[src/rtl/piso_serializer.sv]
// piso_serializer: parallel-in/serial-out shifter with a valid/ready load
// handshake, selectable bit order and qualified serial output.

module piso_serializer #(
  parameter int   WIDTH     = 8,
  parameter bit   MSB_FIRST = 1'b0,
  parameter logic IDLE_VAL  = 1'b0
) (
  input  logic             clk,
  input  logic             rst,
  input  logic             pl,
  output logic             pl_ready,
  input  logic [WIDTH-1:0] a,
  input  logic             shift_en,
  output logic             ser_out,
  output logic             ser_valid,
  output logic             ser_last,
  output logic             busy
);

  localparam int            CW       = $clog2(WIDTH);
  localparam logic [CW-1:0] LAST_CNT = CW'(WIDTH - 1);

  typedef enum logic {
    IDLE  = 1'b0,
    SHIFT = 1'b1
  } state_t;

  state_t           state;
  state_t           state_nxt;
  logic [WIDTH-1:0] sh;
  logic [WIDTH-1:0] sh_nxt;
  logic [CW-1:0]    cnt;
  logic [CW-1:0]    cnt_nxt;
  logic             load;

  // Output decode from state/sh/cnt; pl_ready is the only path from inputs
  // and is held low while reset is asserted.
  always_comb begin
    ser_valid = 1'b0;
    ser_last  = 1'b0;
    ser_out   = IDLE_VAL;
    if (state == SHIFT) begin
      ser_valid = 1'b1;
      ser_last  = (cnt == LAST_CNT);
      ser_out   = MSB_FIRST ? sh[WIDTH-1] : sh[0];
    end
    busy     = ser_valid;
    pl_ready = !rst && ((state == IDLE) || (shift_en && ser_last));
    load     = pl && pl_ready;
  end

  // Next-state logic: load on an accepted handshake, otherwise shift toward
  // the output end on enabled edges and fall back to IDLE after the last bit.
  always_comb begin
    state_nxt = state;
    sh_nxt    = sh;
    cnt_nxt   = cnt;
    if (load) begin
      state_nxt = SHIFT;
      sh_nxt    = a;
      cnt_nxt   = '0;
    end else if (state == SHIFT && shift_en) begin
      if (ser_last) begin
        state_nxt = IDLE;
      end else begin
        sh_nxt  = MSB_FIRST ? {sh[WIDTH-2:0], 1'b0} : {1'b0, sh[WIDTH-1:1]};
        cnt_nxt = cnt + 1'b1;
      end
    end
  end

  // State, shift register and bit counter; reset discards any word in flight.
  always_ff @(posedge clk or posedge rst) begin
    if (rst) begin
      state <= IDLE;
      sh    <= '0;
      cnt   <= '0;
    end else begin
      state <= state_nxt;
      sh    <= sh_nxt;
      cnt   <= cnt_nxt;
    end
  end

endmodule

[config.mk]
export PLATFORM = ihp-sg13g2
export DESIGN_NAME = piso_serializer
export DESIGN_NICKNAME = d
export VERILOG_FILES = /design/src/rtl/piso_serializer.sv
export SDC_FILE = /design/constraint.sdc
export NUM_CORES = 1
export LEC_CHECK = 0
export ABC_CLOCK_PERIOD_IN_PS = 1100
export BUFFER_PORTS_ARGS = -buffer_cell sg13g2_buf_4
export CORE_AREA = 20 20 83 86
export DETAILED_ROUTE_END_ITERATION = 12
export DIE_AREA = 0 0 103 106
export PLACE_DENSITY_LB_ADDON = 0.2
export SLEW_MARGIN = 25
export SYNTH_ARGS = -nofsm -noshare
export SYNTH_HDL_FRONTEND = slang
export SYNTH_SLANG_ARGS = --single-unit
[constraint.sdc]
create_clock -name clk -period 1.1 [get_ports clk]
set_clock_uncertainty 0.2 [all_clocks]
set_input_delay 0.11 -clock clk [delete_from_list [all_inputs] [get_ports clk]]
set_output_delay 0.11 -clock clk [all_outputs]
set_load 0.01 [all_outputs]
==> results by group <==
GRT
  • Vias in the first global route: 565
  • GRT overflow: 0
  • Largest net degree at the start of global routing: 9
  • Tot GR Track Use: 2.98%
  • First-pass GRT wire length: 3520 um
  • Initial antenna violation count: 0

Power
  • PwrDens: 1080 nW/um^2
  • Leakage: 142 nW
  • Max VDD drop: 4.87 mV

Worst setup path
  • Critical Path Max Stage Delay: 0.21 ns
  • Reg2reg setup slack: -0.04 ns
  • CP required: 0.96 ns
  • Crit path max fanout: 8
  • Crit Path Category: reg2reg
  • Worst path arrival time: 1.00 ns
  • CP endpoint kind: register
  • Slowest CP cell: dfrbpq_2
  • Crit path launch type: register
  • Crit-path cells: nand4_1 -> buf_1 -> a21oi_2 -> buf_8 -> mux2_1

Outcome
  • Violated checks: negative setup slack
  • Outcome: finished with violations

Floorplan
  • Total die area: 10900 um^2
  • Die Span Y: 106 um
  • Chip Width: 103 um
  • Well Taps: 0
  • Starting density of the core: 29.7%
  • Row Count: 16
  • Boundary Pins: 17
  • Core area: 3770 um^2

Clock tree
  • Register clock-pin slew on the reported worst setup and hold paths: 0.07 ns
  • Clock sinks: 12
  • CTS Buf Count: 3
  • Bufs on Longest Clock Path: 2
  • Worst skew pair latency: 0.17 ns
  • H-tree levels: 1
  • CTS tree: done
  • CTS root buf: buf_2

Place
  • Number of buffers added on ports: 16
  • Dpl ws: 0.0353 ns
  • Placed Cells: 81
  • Final HPWL DP: 1620 um
  • GP Congestion: 0.484

Yosys
  • Avg Cell Area, Syn: 20.4 um^2
  • Synth Register Bits: 12
  • Yosys warnings: 1
  • Post-synthesis net count: 67
  • Register area share after synthesis: 52.5%
  • Post-synthesis cell area: 1120 um^2
  • Post-synthesis cell count: 55
  • Post-synth cell types: 18

Timing
  • Max transition margin: 94.8%
  • Actual slew at the worst max-slew pin: 0.130 ns
  • # setup viols final: 8
  • Maximum clock frequency: 876 MHz
  • Max Slew Vio Count: 0
  • Fin worst setup slack: -0.0410 ns
  • Final Critical Period: 1.14 ns
  • Period utilization: 104%
  • Max-fanout violation count: 0
  • Final Hold Violating Endpoints: 0
  • RSZ-0062 raised after global routing: true
  • WHS: 0.0293 ns
  • Setup_tns: -0.259 ns

Layout
  • Final Util: 45.2%
  • N_diodes: 0
  • Non-filler instance count after layout: 100
  • Share of layout cells above drive strength 1: 33.0%
  • Area grow syn2layout: 52.4%
  • Layout Nets: 113
  • Fillers: 233

Flow run
  • Max cap viols: 0

Route
  • DRT antenna net count: 0
  • Vias/cell: 5.16
  • WL/cell: 21.4 um
  • Residual DRC count: 0
  • DRT Pass-1 Iters: 2
  • Routed wire length: 2140 um
  • DR iter-0 viols: 38
  • Routed vias: 516

Min path
  • Class of the worst hold path: in2reg
sequential cells by signal, summed over array words and instances, names as in the netlist:
register and count:
state 1, sh 8, cnt 3
layout make-up:
class | count | area [um^2] | area share (%)
multi-input cells | 39 | 501 | 29.4
repair buffers | 44 | 570 | 33.4
flip-flops and latches | 12 | 595 | 34.9
inverters | 1 | 5.44 | 0.319
clock buffers | 4 | 34.5 | 2.02
critical path: cells and delay by family, from the launching register on:
| family | cells | cell delay (ns) |
|---|---|---|
| buffers and inverters | 2 | 0.22 |
| DFF | 1 | 0.21 |
| and+or+nand+nor | 1 | 0.15 |
| muxes | 1 | 0.15 |
| AOI/OAI and AO/OA | 1 | 0.10 |
report_power, final:
| group | switching (mW) | internal [mW] | total (mW) |
|---|---|---|---|
| Combinational | 0.263 | 0.472 | 0.735 |
| Sequential | 0.0724 | 0.872 | 0.945 |
| Clock | 0.0925 | 0.0648 | 0.157 |
| Total | 0.428 | 1.41 | 1.84 |
repair_timing:
action | 4_1_cts | 5_1_grt
pin swaps | 3 | 2
hold endpoints to repair | 9 | 0
gates resized for setup | 6 | 4
setup buffers | 3 | 3
hold buffers | 9 | 0
setup endpoints to repair | 5 | 12
worst paths after layout:
path | startpoint | depth (start not counted) | endpoint
setup / recovery | cnt[0]$_DFFE_PP0P_ | 5 | sh[3]$_DFFE_PP0P_
min in group asynchronous | rst | 2 | state$_DFFE_PP0P_
max in group asynchronous | rst | 3 | cnt[2]$_DFFE_PP0P_
setup reg to reg | cnt[0]$_DFFE_PP0P_ | 5 | sh[3]$_DFFE_PP0P_
hold / removal | shift_en | 4 | cnt[1]$_DFFE_PP0P_
hold reg to reg | sh[7]$_DFFE_PP0P_ | 2 | sh[7]$_DFFE_PP0P_
synth_stat cells:
cell type / number / area share, %
o21ai_1: 3 / 2.4
nand3_1: 4 / 3.2
a21oi_2: 1 / 1.3
nand2_1: 5 / 3.2
inv_1: 1 / 0.49
dfrbpq_1: 12 / 53
xor2_1: 1 / 1.3
buf_2: 1 / 0.81
buf_4: 1 / 1.3
mux2_1: 14 / 23
and4_1: 1 / 1.3
a21o_1: 2 / 2.3
nor2_1: 1 / 0.65
and2_1: 1 / 0.81
a21oi_1: 2 / 1.6
nand2b_1: 3 / 2.4
buf_1: 1 / 0.65
nand4_1: 1 / 0.97
metrics by stage:
step	power (mW)	area, um^2
after CTS	1.81	1670
after global routing	1.95	1710
final	1.84	1710
after global placement	1.59	1440
after floorplan	1.36	1120
after detailed placement	1.59	1440
cell families after synthesis:
group / share of synthesized area, %
AOI/OAI and AO/OA: 7.62
xor gates and xnor gates: 1.30
muxes: 22.7
DFF: 52.5
buffers and inverters: 3.24
and+or+nand+nor: 12.6
metal layers:
layer,global-route usage [%],vias up,wire length [um],share of wire (%)
Metal1,-,296,-,-
Metal2,8.46,218,1220,57
Metal3,4.11,2,901,42
Metal4,0,0,13,0.61
Metal5,0,-,0,0
cells in the final DEF, fill, tap and decap left out:
cell           instances
buf_4                 15
buf_1                 12
dlygate4sd3_1          9
inv_1                  1
xor2_1                 1
mux2_1                14
a21oi_1                1
nand3_1                4
dfrbpq_2               4
nand4_1                1
nor2_1                 1
a21oi_2                2
o21ai_1                3
dfrbpq_1               8
nand2_1                5
buf_8                  3
buf_2                  9
and4_1                 1
a21o_1                 2
and2_1                 1
nand2b_1               3
(Power assumes the default switching activity.)
